## config.mk

```make
export PLATFORM = ihp-sg13g2
export DESIGN_NAME = uart_tx_byte_flat
export DESIGN_NICKNAME = d
export VERILOG_FILES = /design/src/rtl/uart_tx_byte_if.sv /design/src/rtl/uart_tx_byte.sv /design/src/flat_wrapper.sv
export SDC_FILE = /design/constraint.sdc
export NUM_CORES = 1
export LEC_CHECK = 0
export ABC_AREA = 1
export BUFFER_PORTS_ARGS = -buffer_cell sg13g2_buf_2
export CELL_PAD_IN_SITES_DETAIL_PLACEMENT = 1
export CELL_PAD_IN_SITES_GLOBAL_PLACEMENT = 1
export CORE_ASPECT_RATIO = 0.7
export CORE_MARGIN = 20
export CORE_UTILIZATION = 49
export CTS_CLUSTER_DIAMETER = 40
export DETAILED_ROUTE_END_ITERATION = 8
export PLACE_DENSITY = 0.84
export SLEW_MARGIN = 0
export SYNTH_ARGS = -nofsm -noshare
export SYNTH_HDL_FRONTEND = slang
export SYNTH_SLANG_ARGS = --single-unit
```

## constraint.sdc

```tcl
create_clock -name clk -period 2.9 [get_ports clk]
set_input_delay 0.29 -clock clk [delete_from_list [all_inputs] [get_ports clk]]
set_output_delay 0.29 -clock clk [all_outputs]
set_load 0.01 [all_outputs]
```

## src/rtl/uart_tx_byte_if.sv

```systemverilog
// uart_tx_byte_if
//   Byte handshake and serial output bundle of the UART byte transmitter.
//
//   Signals:
//     D      byte offered by the upstream serializer
//     valid  D holds a byte to send
//     ready  transmitter can accept a byte this cycle
//     tx     serial line, idles high
//     busy   frame in progress
//     done   one-cycle pulse when a frame's stop bit completes
//
//   Handshake: a byte moves on the rising edge where valid && ready are both
//   high. valid seen while ready is low is ignored (nothing is buffered), and
//   D only has to be stable on that accepting edge.
//
//   Modports:
//     master  the upstream side (drives D/valid, observes everything else)
//     slave   the transmitter itself
interface uart_tx_byte_if #(
    parameter int DATA_SIZE = 8
);
    logic [DATA_SIZE-1:0] D;
    logic                 valid;
    logic                 ready;
    logic                 tx;
    logic                 busy;
    logic                 done;

    modport master (
        output D, valid,
        input  ready, tx, busy, done
    );

    modport slave (
        input  D, valid,
        output ready, tx, busy, done
    );
endinterface

```

## src/rtl/uart_tx_byte.sv

```systemverilog
// uart_tx_byte
//   Byte-wide UART transmitter. Takes one DATA_SIZE-bit byte per valid/ready
//   handshake and sends it on tx as start bit, data bits LSB first, optional
//   even-parity bit, stop bit. ready/done pace the upstream word-to-byte
//   serializer so consecutive bytes leave as back-to-back frames with one
//   idle-high cycle between them.
//
//   Parameters:
//     DATA_SIZE     data bits per frame (default 8)
//     CLKS_PER_BIT  clk cycles per UART bit (default 868, >= 2)
//
//   Ports:
//     clk        system clock, rising edge
//     rst        synchronous active-high reset
//     bus        uart_tx_byte_if.slave: D, valid, ready, tx, busy, done
//     dbg_state  current FSM state encoding (IDLE=0 START=1 DATA=2
//                PARITY=3 STOP=4)
//
//   Build option:
//     UART_TX_PARITY_EN  when defined, an even-parity bit is sent between
//                        the last data bit and the stop bit. When undefined
//                        the frame is plain 8N1 and no parity logic exists.
//
//   All outputs are registered.
module uart_tx_byte #(
    parameter int DATA_SIZE    = 8,
    parameter int CLKS_PER_BIT = 868
) (
    input  logic              clk,
    input  logic              rst,
    uart_tx_byte_if.slave     bus,
    output logic [2:0]        dbg_state
);

    localparam int BAUD_W = $clog2(CLKS_PER_BIT);
    localparam int BIT_W  = $clog2(DATA_SIZE) + 1;

    typedef enum logic [2:0] {
        IDLE   = 3'd0,
        START  = 3'd1,
        DATA   = 3'd2,
        PARITY = 3'd3,
        STOP   = 3'd4
    } state_t;

    state_t               state;
    logic [BAUD_W-1:0]    baud_cnt;
    logic [BIT_W-1:0]     bit_cnt;
    logic [DATA_SIZE-1:0] shift_reg;
    logic [DATA_SIZE-1:0] shift_next;
    logic                 tx_q;
    logic                 ready_q;
    logic                 busy_q;
    logic                 done_q;
    logic                 baud_last;
    logic                 bit_last;
`ifdef UART_TX_PARITY_EN
    logic                 parity_q;
`endif

    assign baud_last  = (baud_cnt == BAUD_W'(CLKS_PER_BIT - 1));
    assign bit_last   = (bit_cnt == BIT_W'(DATA_SIZE - 1));
    assign shift_next = shift_reg >> 1;

    always_ff @(posedge clk) begin
        if (rst) begin
            state     <= IDLE;
            baud_cnt  <= '0;
            bit_cnt   <= '0;
            shift_reg <= '0;
            tx_q      <= 1'b1;
            ready_q   <= 1'b1;
            busy_q    <= 1'b0;
            done_q    <= 1'b0;
`ifdef UART_TX_PARITY_EN
            parity_q  <= 1'b0;
`endif
        end else begin
            // done is a single-cycle pulse; only the STOP exit raises it.
            done_q <= 1'b0;
            case (state)
                IDLE: begin
                    baud_cnt <= '0;
                    bit_cnt  <= '0;
                    if (bus.valid && ready_q) begin
                        shift_reg <= bus.D;
`ifdef UART_TX_PARITY_EN
                        // Parity comes from the accepted byte, not live D.
                        parity_q  <= ^bus.D;
`endif
                        state     <= START;
                        tx_q      <= 1'b0;
                        ready_q   <= 1'b0;
                        busy_q    <= 1'b1;
                    end
                end
                START: begin
                    if (baud_last) begin
                        baud_cnt <= '0;
                        bit_cnt  <= '0;
                        state    <= DATA;
                        tx_q     <= shift_reg[0];
                    end else begin
                        baud_cnt <= baud_cnt + BAUD_W'(1);
                    end
                end
                DATA: begin
                    if (baud_last) begin
                        baud_cnt <= '0;
                        if (bit_last) begin
`ifdef UART_TX_PARITY_EN
                            state <= PARITY;
                            tx_q  <= parity_q;
`else
                            state <= STOP;
                            tx_q  <= 1'b1;
`endif
                        end else begin
                            // tx is registered, so it takes the bit that
                            // will sit in shift_reg[0] after this shift.
                            bit_cnt   <= bit_cnt + BIT_W'(1);
                            shift_reg <= shift_next;
                            tx_q      <= shift_next[0];
                        end
                    end else begin
                        baud_cnt <= baud_cnt + BAUD_W'(1);
                    end
                end
`ifdef UART_TX_PARITY_EN
                PARITY: begin
                    if (baud_last) begin
                        baud_cnt <= '0;
                        state    <= STOP;
                        tx_q     <= 1'b1;
                    end else begin
                        baud_cnt <= baud_cnt + BAUD_W'(1);
                    end
                end
`endif
                STOP: begin
                    if (baud_last) begin
                        // First IDLE cycle: ready returns together with done.
                        baud_cnt <= '0;
                        state    <= IDLE;
                        tx_q     <= 1'b1;
                        ready_q  <= 1'b1;
                        busy_q   <= 1'b0;
                        done_q   <= 1'b1;
                    end else begin
                        baud_cnt <= baud_cnt + BAUD_W'(1);
                    end
                end
                default: begin
                    state    <= IDLE;
                    baud_cnt <= '0;
                    bit_cnt  <= '0;
                    tx_q     <= 1'b1;
                    ready_q  <= 1'b1;
                    busy_q   <= 1'b0;
                end
            endcase
        end
    end

    assign bus.tx    = tx_q;
    assign bus.ready = ready_q;
    assign bus.busy  = busy_q;
    assign bus.done  = done_q;
    assign dbg_state = state;

endmodule

```

## src/flat_wrapper.sv

```systemverilog
// flat-port wrapper written by rule: the top's interface ports become plain ports
module uart_tx_byte_flat 
#(
    parameter int DATA_SIZE    = 8,
    parameter int CLKS_PER_BIT = 868
)
  (clk, rst, dbg_state, bus_D, bus_valid, bus_ready, bus_tx, bus_busy, bus_done);
  uart_tx_byte_if #(.DATA_SIZE(DATA_SIZE)) bus_i ();
  input  logic clk;
  input  logic rst;
  output logic [2:0] dbg_state;
  input wire logic [$bits(bus_i.D)-1:0] bus_D;
  input wire logic [$bits(bus_i.valid)-1:0] bus_valid;
  output wire logic [$bits(bus_i.ready)-1:0] bus_ready;
  output wire logic [$bits(bus_i.tx)-1:0] bus_tx;
  output wire logic [$bits(bus_i.busy)-1:0] bus_busy;
  output wire logic [$bits(bus_i.done)-1:0] bus_done;
  assign bus_i.D = bus_D;
  assign bus_i.valid = bus_valid;
  assign bus_ready = bus_i.ready;
  assign bus_tx = bus_i.tx;
  assign bus_busy = bus_i.busy;
  assign bus_done = bus_i.done;
  uart_tx_byte #(.DATA_SIZE(DATA_SIZE), .CLKS_PER_BIT(CLKS_PER_BIT)) u_core (.clk(clk), .rst(rst), .bus(bus_i), .dbg_state(dbg_state));
endmodule
```

==> flow_metrics.tcl, run 1 <==
set metrics [dict create \
    cts.clk_slew.worst_paths_ns 0.04 \
    worstMarginPinSlew_ns 0.2451 \
    drive_gt1_share_pct 15.18 \
    fin_tns_setup_ns 0 \
    worstSetupStartpointType "flop" \
    slew_headroom_pct 90.23 \
    powerDensity_mw_per_mm2 403.5 \
    critical_path_class "flop to flop" \
    hold_path.class "input port to flop" \
    synth_top_area_share_pct 50.26 \
    fanout_violations 0 \
    cts_buffers 9 \
    antenna_cells 0 \
    post-dp-hpwl_mm 4.130 \
    finalHoldViolations 0 \
    cp_max_fo 8 \
    cts_max_path_buffers 2 \
    min_path_cells 2 \
    grt_max_degree 9 \
    period_share_pct 43.14 \
    synth_warnings 1 \
    synth.top_cells.by_area "dfrbpq_1 (50%), nor2_1 (11%), nand2_1 (7.4%)" \
    cts_sinks 29 \
    ios 18 \
    final_cells 257 \
    viasPerCell 5.307 \
    first_pass_iters 4 \
    wire_per_inst_um 19.94 \
    drtAntennaViolNets 0 \
    die_h_um 103.5 \
    status "completed" \
    gp_congestion 0.5147 \
    report.final.slew_viol_count 0 \
    clock-root-buffer "buf_4" \
    port_buffers 17 \
    timing.fmax_ghz 0.7993 \
    largest_reg_flops 10 \
    clock_latency_ns 0.22 \
    synth_cells 198 \
    endpoint_kind "flop" \
    cp.required_ns 3.00 \
    period_minus_slack_ns 1.251 \
    hold_buffers 0 \
    syn_to_final_growth_pct 17.46 \
    placedCellCount 245 \
    initial_core_util_pct 51.80 \
    n_tap_cell 0 \
    fp.dieW_um 130.8 \
    cts_tree "built" \
    setup_viol 0 \
    rr_worst_depth 8 \
    yosysSeqAreaShare_pct 50.26 \
    globalRouteTotalUtil_pct 5.766 \
    p_leak_nw 115.8 \
    drcViolationCount 0 \
    r2r_slack_ns 1.65 \
    ctsResizeCount 0 \
    syn_area_mm2 0.002827 \
    clock_skew_ns 0.004206 \
    maxCapViolCount 0 \
    core-area_mm2 0.005458 \
    peakVddDrop_v 0.004905 \
    rsz0062_at_grt "no" \
    wl_mm 5.124 \
    synth_largest_area_cell "dfrbpq_1" \
    synth-seq-cells 29 \
    postSynthAreaPerCell_um2 14.28 \
    die-area_mm2 0.01354 \
    vias 1364 \
    rows 16 \
    synth_cell_type_count 25 \
    grt_first_pass_wirelength_mm 8.560 \
    first_global_vias 1467 \
    grt_antenna_before_repair 0 \
    cts_setup_buffers 0 \
    overflow 0 \
    finalNetCount 267 \
    cp.arrival_ns 1.35 \
    h-tree-depth 3 \
    drt_iter0_markers 57 \
]
per-layer routing:
metal	wire, µm	share of wire (%)	vias up	global-route usage, %
Metal5	0	0	-	0
Metal2	2633	51	609	14.02
Metal1	-	-	743	-
Metal3	2434	48	12	9.623
Metal4	56	1.1	0	0
cells in the mapped netlist:
master     n
o21ai_1    3
nor4_2     1
inv_1     19
nand2_2    7
nor3_2     1
a21oi_1   12
nand3_1   14
inv_2      1
xor2_1     1
and3_1     1
nand4_1    2
buf_1      1
tiehi      1
and2_1     1
nand2b_1   1
nand2_1   29
nor2b_1   13
a21o_1     1
buf_2      1
nor3_1    13
buf_4      1
dfrbpq_1  29
nor2_1    41
nor2_2     3
buf_8      1
critical path: stages (launching register included):
cell and delay (ns):
dfrbpq_1 0.21, nor2_2 0.11, nand2_2 0.13, buf_1 0.16, buf_1 0.17, a21oi_1 0.13
nand3_1 0.12, nand2_1 0.06, nor2_1 0.04
per-stage QoR:
stage                     setup WS [ns]  total power [mW]  util, %  hold slack (ns)  instance area, µm²
after CTS                         1.637             1.350    60.84           0.2554                3320
after floorplan                   1.852             1.028        -           0.2541                3030
final                             1.649             1.340    60.84           0.2659                3320
after global routing              1.505             1.433    60.84           0.2519                3320
after detailed placement          1.654             1.133    58.14           0.2741                3173
after global placement            1.731             1.107    58.14           0.2659                3173
where the power goes:
group / switching (mW) / internal, mW
clock: 0.0970 / 0.116
sequential: 0.0347 / 0.664
combinational: 0.264 / 0.164
path summary, 6_finish.rpt:
path                            start             endpoint
setup / recovery  u_core.dbg_state[0]  u_core.shift_reg[6]
hold / removal                    rst    u_core.bit_cnt[0]
setup reg to reg  u_core.dbg_state[0]  u_core.shift_reg[6]
hold reg to reg     u_core.bit_cnt[3]    u_core.bit_cnt[3]
area by class of cell:
type	instances	area [µm²]
Clock buffer	9	130.6
Clock inverter	3	16.33
Fill cell	406	2137
Inverter	20	110.7
Multi-Input combinational cell	144	1234
Sequential cell	29	1421
Tie cell	29	210.5
Timing Repair Buffer	23	197.8
logic make-up after synthesis:
kind of cell | Yosys count | synth area share, %
compound gates | 16 | 5.263
xor+xnor | 1 | 0.5135
buf+inv | 24 | 5.841
flops | 29 | 50.26
other cells | 1 | 0.2567
simple gates | 127 | 37.87
placed cells by master (no fill, tap or decap), drive strengths merged:
master,netlist,layout
inv,20,23
o21ai,3,3
nand2b,1,1
xor2,1,1
nor2b,13,13
nand4,2,2
nor3,14,14
dfrbpq,29,29
tiehi,1,29
nand3,14,14
a21oi,12,12
nor4,1,1
a21o,1,1
nor2,44,44
and2,1,1
buf,4,32
nand2,36,36
and3,1,1
Power figures use the tool's default switching activity.
==> run 2: changes to the inputs <==
--- a/config.mk
+++ b/config.mk
@@ -5,16 +5,16 @@
 export SDC_FILE = /design/constraint.sdc
 export NUM_CORES = 1
 export LEC_CHECK = 0
-export ABC_AREA = 1
+export ABC_AREA = 0
 export BUFFER_PORTS_ARGS = -buffer_cell sg13g2_buf_2
 export CELL_PAD_IN_SITES_DETAIL_PLACEMENT = 1
 export CELL_PAD_IN_SITES_GLOBAL_PLACEMENT = 1
 export CORE_ASPECT_RATIO = 0.7
 export CORE_MARGIN = 20
-export CORE_UTILIZATION = 49
+export CORE_UTILIZATION = 47
 export CTS_CLUSTER_DIAMETER = 40
 export DETAILED_ROUTE_END_ITERATION = 8
-export PLACE_DENSITY = 0.84
+export PLACE_DENSITY = 0.79
 export SLEW_MARGIN = 0
 export SYNTH_ARGS = -nofsm -noshare
 export SYNTH_HDL_FRONTEND = slang
==> constraint.sdc (replaced) <==
create_clock -name clk -period 1.2 [get_ports clk]
set_input_delay 0.12 -clock clk [delete_from_list [all_inputs] [get_ports clk]]
set_output_delay 0.12 -clock clk [all_outputs]
set_load 0.01 [all_outputs]
==> run 2 against run 1 <==
Die area increased by 11%. Final cell count increased by 15%. Routed wire length increased by 40%. Clock-buffer cell count unchanged. Synthesized area increased by 13%. Global-route usage increased by 0.92 points. Clock skew increased by 0.0027 ns. Highest routed layer unchanged. Final area increased by 18%. Largest cell class is now multi-input combinational cells. Utilization increased by 1.6 points.
==> flow_metrics.tcl, run 2 <==
set metrics [dict create \
    synth-seq-cells 29 \
    drcViolationCount 0 \
    layout_common_cells "buf_1 (30), tiehi (29), dfrbpq_1 (22)" \
    slew_headroom_pct 89.62 \
    dpl-instance-area_mm2 0.003625 \
    cp_cell_sequence "or4_1 > buf_2 > or3_2 > a22oi_1 > mux2_1" \
    cts_buffers 9 \
    maxCapViolCount 0 \
    fin_tns_setup_ns 0 \
    routed-wl-metal3_mm 3.399 \
    synth_largest_area_cell "dfrbpq_1" \
    grt_antenna_before_repair 0 \
    synth_cells 212 \
    worstSetupStartpointType "flop" \
    cp.arrival_ns 1.26 \
    finalHoldViolations 0 \
    cts_tree "built" \
    drt_iter0_markers 79 \
    fanout_violations 0 \
    placedCellCount 271 \
    synth.top_cells.by_area "dfrbpq_1 (45%), nand3_1 (6.0%), o21ai_1 (5.7%)" \
    powerDensity_mw_per_mm2 570.6 \
    finalNetCount 305 \
    syn_area_mm2 0.003186 \
    critical_path_class "flop to flop" \
    hold_path.class "input port to flop" \
    drtAntennaViolNets 0 \
    vias 1734 \
    first_pass_iters 4 \
    finalPower_mw 2.241 \
    synthTopCellsByCount "dfrbpq_1 (29), nand2_1 (21), nand3_1 (21), o21ai_1 (20), nor2_1 (18)" \
    yosysSeqAreaShare_pct 44.59 \
    wl_metal2_mm 3.563 \
    fin_area_mm2 0.003926 \
    drive_gt1_share_pct 16.95 \
    cts.clk_slew.worst_paths_ns 0.04 \
    ios 18 \
    die-area_mm2 0.01507 \
    slowest_delay_ns 0.23 \
    initial_core_util_pct 50.63 \
    finish.utilization_pct 62.40 \
    grt_first_pass_wirelength_mm 11.33 \
    h-tree-depth 3 \
    endpoint_kind "flop" \
    report.final.slew_viol_count 0 \
    first_global_vias 1788 \
    rows 17 \
    synth_cell_type_count 35 \
    grt_max_degree 9 \
    wl_metal4_um 198 \
    fillers 443 \
    crit_family "simple AND/OR/NAND/NOR gates" \
    fp.dieW_um 138.4 \
    clock_latency_ns 0.23 \
    synth_top_area_share_pct 44.59 \
    rsz0062_at_grt "yes" \
    n_tap_cell 0 \
    slowest_stage "or3_2" \
    wire_per_inst_um 24.27 \
    period_share_pct 96.06 \
    core-area_mm2 0.006292 \
    final_cells 295 \
    cp_max_fo 7 \
    cts_max_path_buffers 2 \
    clock-root-buffer "buf_4" \
    cts_sinks 29 \
    synth_warnings 1 \
    antenna_cells 0 \
    hold_buffers 0 \
    peakVddDrop_v 0.003519 \
    globalRouteTotalUtil_pct 6.686 \
    gp_congestion 0.4941 \
    largest_reg_flops 10 \
    timing.fmax_ghz 0.8675 \
    postSynthAreaPerCell_um2 15.03 \
    yosysMostFrequentCell "dfrbpq_1" \
    seq_area_mm2 0.001433 \
    syn_to_final_growth_pct 23.23 \
    wl_mm 7.161 \
    p_leak_nw 131.9 \
    worstMarginPinSlew_ns 0.2602 \
    cp.required_ns 1.31 \
    die_h_um 108.9 \
    setup_viol 0 \
    post-dp-hpwl_mm 5.574 \
    status "completed" \
    synthFlopType "dfrbpq_1" \
    multi_input_area_mm2 0.001568 \
    overflow 0 \
    layout_commonest_cell "buf_1" \
    clock_skew_ns 0.006887 \
    port_buffers 17 \
    cp.buffers_inverters 1 \
    period_minus_slack_ns 1.153 \
    viasPerCell 5.878 \
]
## run 2: cell types whose count changed in the layout (fill, tap and decap cells not counted), sizes merged, moves of 8 or more
cell / change
nand2: -15
a22oi: +9
buf: +31
nor2: -25
o21ai: +17
nor2b: -9
mux2: +8
## run 2: cells by family after synthesis
family	share of synthesized area, %
DFF	44.59
AOI/OAI and AO/OA	13.32
buffers and inverters	6.607
xor gates and xnor gates	4.101
other	0.2278
muxes	4.556
and+or+nand+nor	26.60
## run 2: power breakdown
group	total [mW]	internal (mW)	switching [mW]
clock	0.528	0.281	0.247
sequential	1.44	1.39	0.0444
combinational	0.274	0.115	0.160
## run 2: stage by stage
stage          hold WS [ns]  setup slack (ns)
3_3_place_gp         0.2652           0.06734
3_5_place_dp         0.2657         -0.009727
6_report             0.1782           0.04731
2_1_floorplan        0.2487            0.1182
5_1_grt              0.1763          -0.04395
4_1_cts              0.1765          0.007166
## run 2: layer usage
layer   share of wire, %  GRT usage, %  vias up
Metal1                 -             -      889
Metal2                50         15.79      806
Metal3                47         11.46       39
Metal4               2.8             0        0
Metal5                 0             0        -
## run 2: area by class of cell
cell class | count | area share, %
Clock buffer | 9 | 3.327
Clock inverter | 3 | 0.4159
Inverter | 15 | 2.126
Multi-Input combinational cell | 156 | 39.93
Sequential cell | 29 | 36.51
Tie cell | 29 | 5.360
Timing Repair Buffer | 54 | 12.34
## run 2: final timing paths
check,start,to,slack (ns),depth (start not counted)
max reg2reg,u_core.baud_cnt[7],u_core.bus.tx,0.05,5
max,u_core.baud_cnt[7],u_core.bus.tx,0.05,5
min,bus_D[7],u_core.shift_reg[7],0.18,4
min reg2reg,u_core.bit_cnt[3],u_core.bit_cnt[3],0.27,2
## run 2: timing repair
| action | CTS | global route |
|---|---|---|
| hold endpoints to repair | 0 | 0 |
| setup endpoints to repair | 11 | 26 |
| resized for setup | 3 | 15 |
| setup buffers | 3 | 10 |
| gates cloned | 0 | 0 |
| pin swaps | 3 | 11 |
## run 2: tightest hold or removal path: stages
cell and delay [ns]:
buf_2 0.06, and3_1 0.08, a21oi_1 0.05, a21oi_1 0.07
==> run 3: changes to the inputs <==
--- a/config.mk
+++ b/config.mk
@@ -5,16 +5,16 @@
 export SDC_FILE = /design/constraint.sdc
 export NUM_CORES = 1
 export LEC_CHECK = 0
-export ABC_AREA = 0
+export ABC_AREA = 1
 export BUFFER_PORTS_ARGS = -buffer_cell sg13g2_buf_2
 export CELL_PAD_IN_SITES_DETAIL_PLACEMENT = 1
 export CELL_PAD_IN_SITES_GLOBAL_PLACEMENT = 1
 export CORE_ASPECT_RATIO = 0.7
 export CORE_MARGIN = 20
-export CORE_UTILIZATION = 47
+export CORE_UTILIZATION = 45
 export CTS_CLUSTER_DIAMETER = 40
 export DETAILED_ROUTE_END_ITERATION = 8
-export PLACE_DENSITY = 0.79
+export PLACE_DENSITY = 0.77
 export SLEW_MARGIN = 0
 export SYNTH_ARGS = -nofsm -noshare
 export SYNTH_HDL_FRONTEND = slang
==> run 3 against run 2 <==
Register-to-register slack improved by 0.02 ns. Sequential cell count unchanged. Utilization decreased by 2.0 points. Final area decreased by 12%. Clock power decreased by 1%.
==> flow_metrics.tcl, run 3 (same netlist as run 1, synthesis figures left out) <==
set metrics [dict create \
    status "completed" \
    routed-wl-metal3_mm 2.517 \
    report.final.slew_viol_count 0 \
    vias 1402 \
    first_pass_iters 4 \
    endpoint_kind "flop" \
    grt_first_pass_wirelength_mm 8.769 \
    viasPerCell 5.251 \
    syn_to_final_growth_pct 22.14 \
    clock_skew_ns 0.004896 \
    wl_mm 5.466 \
    period_minus_slack_ns 1.131 \
    use_metal2_pct 13.57 \
    cts_sinks 29 \
    worstSetupStartpointType "flop" \
    globalRouteTotalUtil_pct 5.684 \
    cp_max_fo 8 \
    placedCellCount 246 \
    overflow 0 \
    finalHoldViolations 0 \
    rows 16 \
    worstMarginPinSlew_ns 0.2392 \
    finish.utilization_pct 60.37 \
    wl_metal2_mm 2.891 \
    period_share_pct 94.26 \
    timing.fmax_ghz 0.8841 \
    finalNetCount 277 \
    fanout_violations 0 \
    port_buffers 17 \
    cts_tree "built" \
    wl_metal4_um 57 \
    post-dp-hpwl_mm 4.252 \
    clock-root-buffer "buf_4" \
    first_global_vias 1463 \
    drive_gt1_share_pct 22.10 \
    cts_max_path_buffers 2 \
    critical_path_class "flop to flop" \
    slowest_stage "dfrbpq_2" \
    final_cells 267 \
    clock_latency_ns 0.22 \
    cp.required_ns 1.30 \
    maxCapViolCount 0 \
    drcViolationCount 0 \
    antenna_cells 0 \
    slowest_delay_ns 0.20 \
    h-tree-depth 3 \
    ios 18 \
    grt_max_degree 9 \
    layout_commonest_cell "nor2_1" \
    die-area_mm2 0.01432 \
    wire_per_inst_um 20.47 \
    slew_headroom_pct 90.46 \
    cp_cell_sequence "nor2_2 > nand2_2 > buf_1 > nor2_2 > nor3_2 > buf_2 > nand3_1 > nand2_1 > nor2_1" \
    cp.arrival_ns 1.23 \
    cts.clk_slew.worst_paths_ns 0.04 \
    p_leak_nw 124.5 \
    drt_iter0_markers 59 \
    grt_antenna_before_repair 0 \
    n_tap_cell 0 \
    layout_common_cells "nor2_1 (38), tiehi (29), nand2_1 (26)" \
    initial_core_util_pct 49.43 \
    peakVddDrop_v 0.008571 \
    top_usage_layer "Metal2" \
    rr_worst_depth 9 \
    gr-usage-metal4_pct 0 \
    hold_buffers 0 \
    drtAntennaViolNets 0 \
    min_path_cells 2 \
    fp.dieW_um 134.7 \
    core-area_mm2 0.005719 \
    grt_use_metal3_pct 9.656 \
    die_h_um 106.3 \
    hold_path.class "input port to flop" \
    setup_viol 0 \
    gp_congestion 0.4718 \
    largest_reg_flops 10 \
    powerDensity_mw_per_mm2 971.4 \
    cts_buffers 9 \
    cpMostUsedCell "nor2_2" \
]
## run 3: changes by cell type in the layout (fill, tap and decap cells not counted), sizes merged, moves of 8 or more
cell	delta
nor2	+25
buf	-21
o21ai	-17
nand2	+15
a22oi	-9
nor2b	+9
mux2	-8
## run 3: worst max-delay path, delay by kind of cell, from the launching register on
| family | cells | cell delay [ns] |
|---|---|---|
| DFF | 1 | 0.20 |
| and+or+nand+nor | 7 | 0.57 |
| buffers and inverters | 2 | 0.24 |
## run 3: path summary, 6_finish.rpt
check	from	endpoint	slack (ns)
worst min register to register	u_core.baud_cnt[0]	u_core.baud_cnt[0]	0.27
worst max register to register	u_core.dbg_state[2]	u_core.shift_reg[7]	0.07
worst max-delay path	u_core.dbg_state[2]	u_core.shift_reg[7]	0.07
worst min-delay path	rst	u_core.bit_cnt[0]	0.09
## run 3: power by group
part | total, mW | switching, mW | internal, mW
sequential | 1.70 | 0.0872 | 1.61
clock | 0.521 | 0.240 | 0.281
combinational | 1.14 | 0.678 | 0.457
## run 3: final cells by class
| class | count | area (µm²) |
|---|---|---|
| tie | 29 | 210.5 |
| inverter | 20 | 116.1 |
| clock buffer | 9 | 130.6 |
| sequential | 29 | 1432 |
| fill | 429 | 2266 |
| clock inverter | 3 | 16.33 |
| timing repair buffer | 33 | 275.8 |
| multi-input combinational | 144 | 1272 |
## run 3: metal layers
layer   part of all wire [%]  vias to the layer above
Metal2                    53                      622
Metal4                   1.0                        0
Metal1                     -                      763
Metal5                     0                        -
Metal3                    46                       17
## run 3: timing repair
action | CTS | global route
endpoints found under the setup margin | 0 | 25
setup buffers | 0 | 9
resized for setup | 0 | 21
## run 3: through the flow
stage               hold WS [ns]  cell area, µm²  setup WS [ns]  setup TNS (ns)  power (mW)
floorplan                 0.1727            3030         0.1520               0       2.485
global placement          0.2678            3181        0.04950               0       2.692
detailed placement        0.2730            3181        0.02327               0       2.750
CTS                      0.08373            3328       0.004013               0       3.282
global route             0.08007            3453       -0.04858         -0.3849       3.571
finish                   0.09002            3453        0.06888               0       3.354
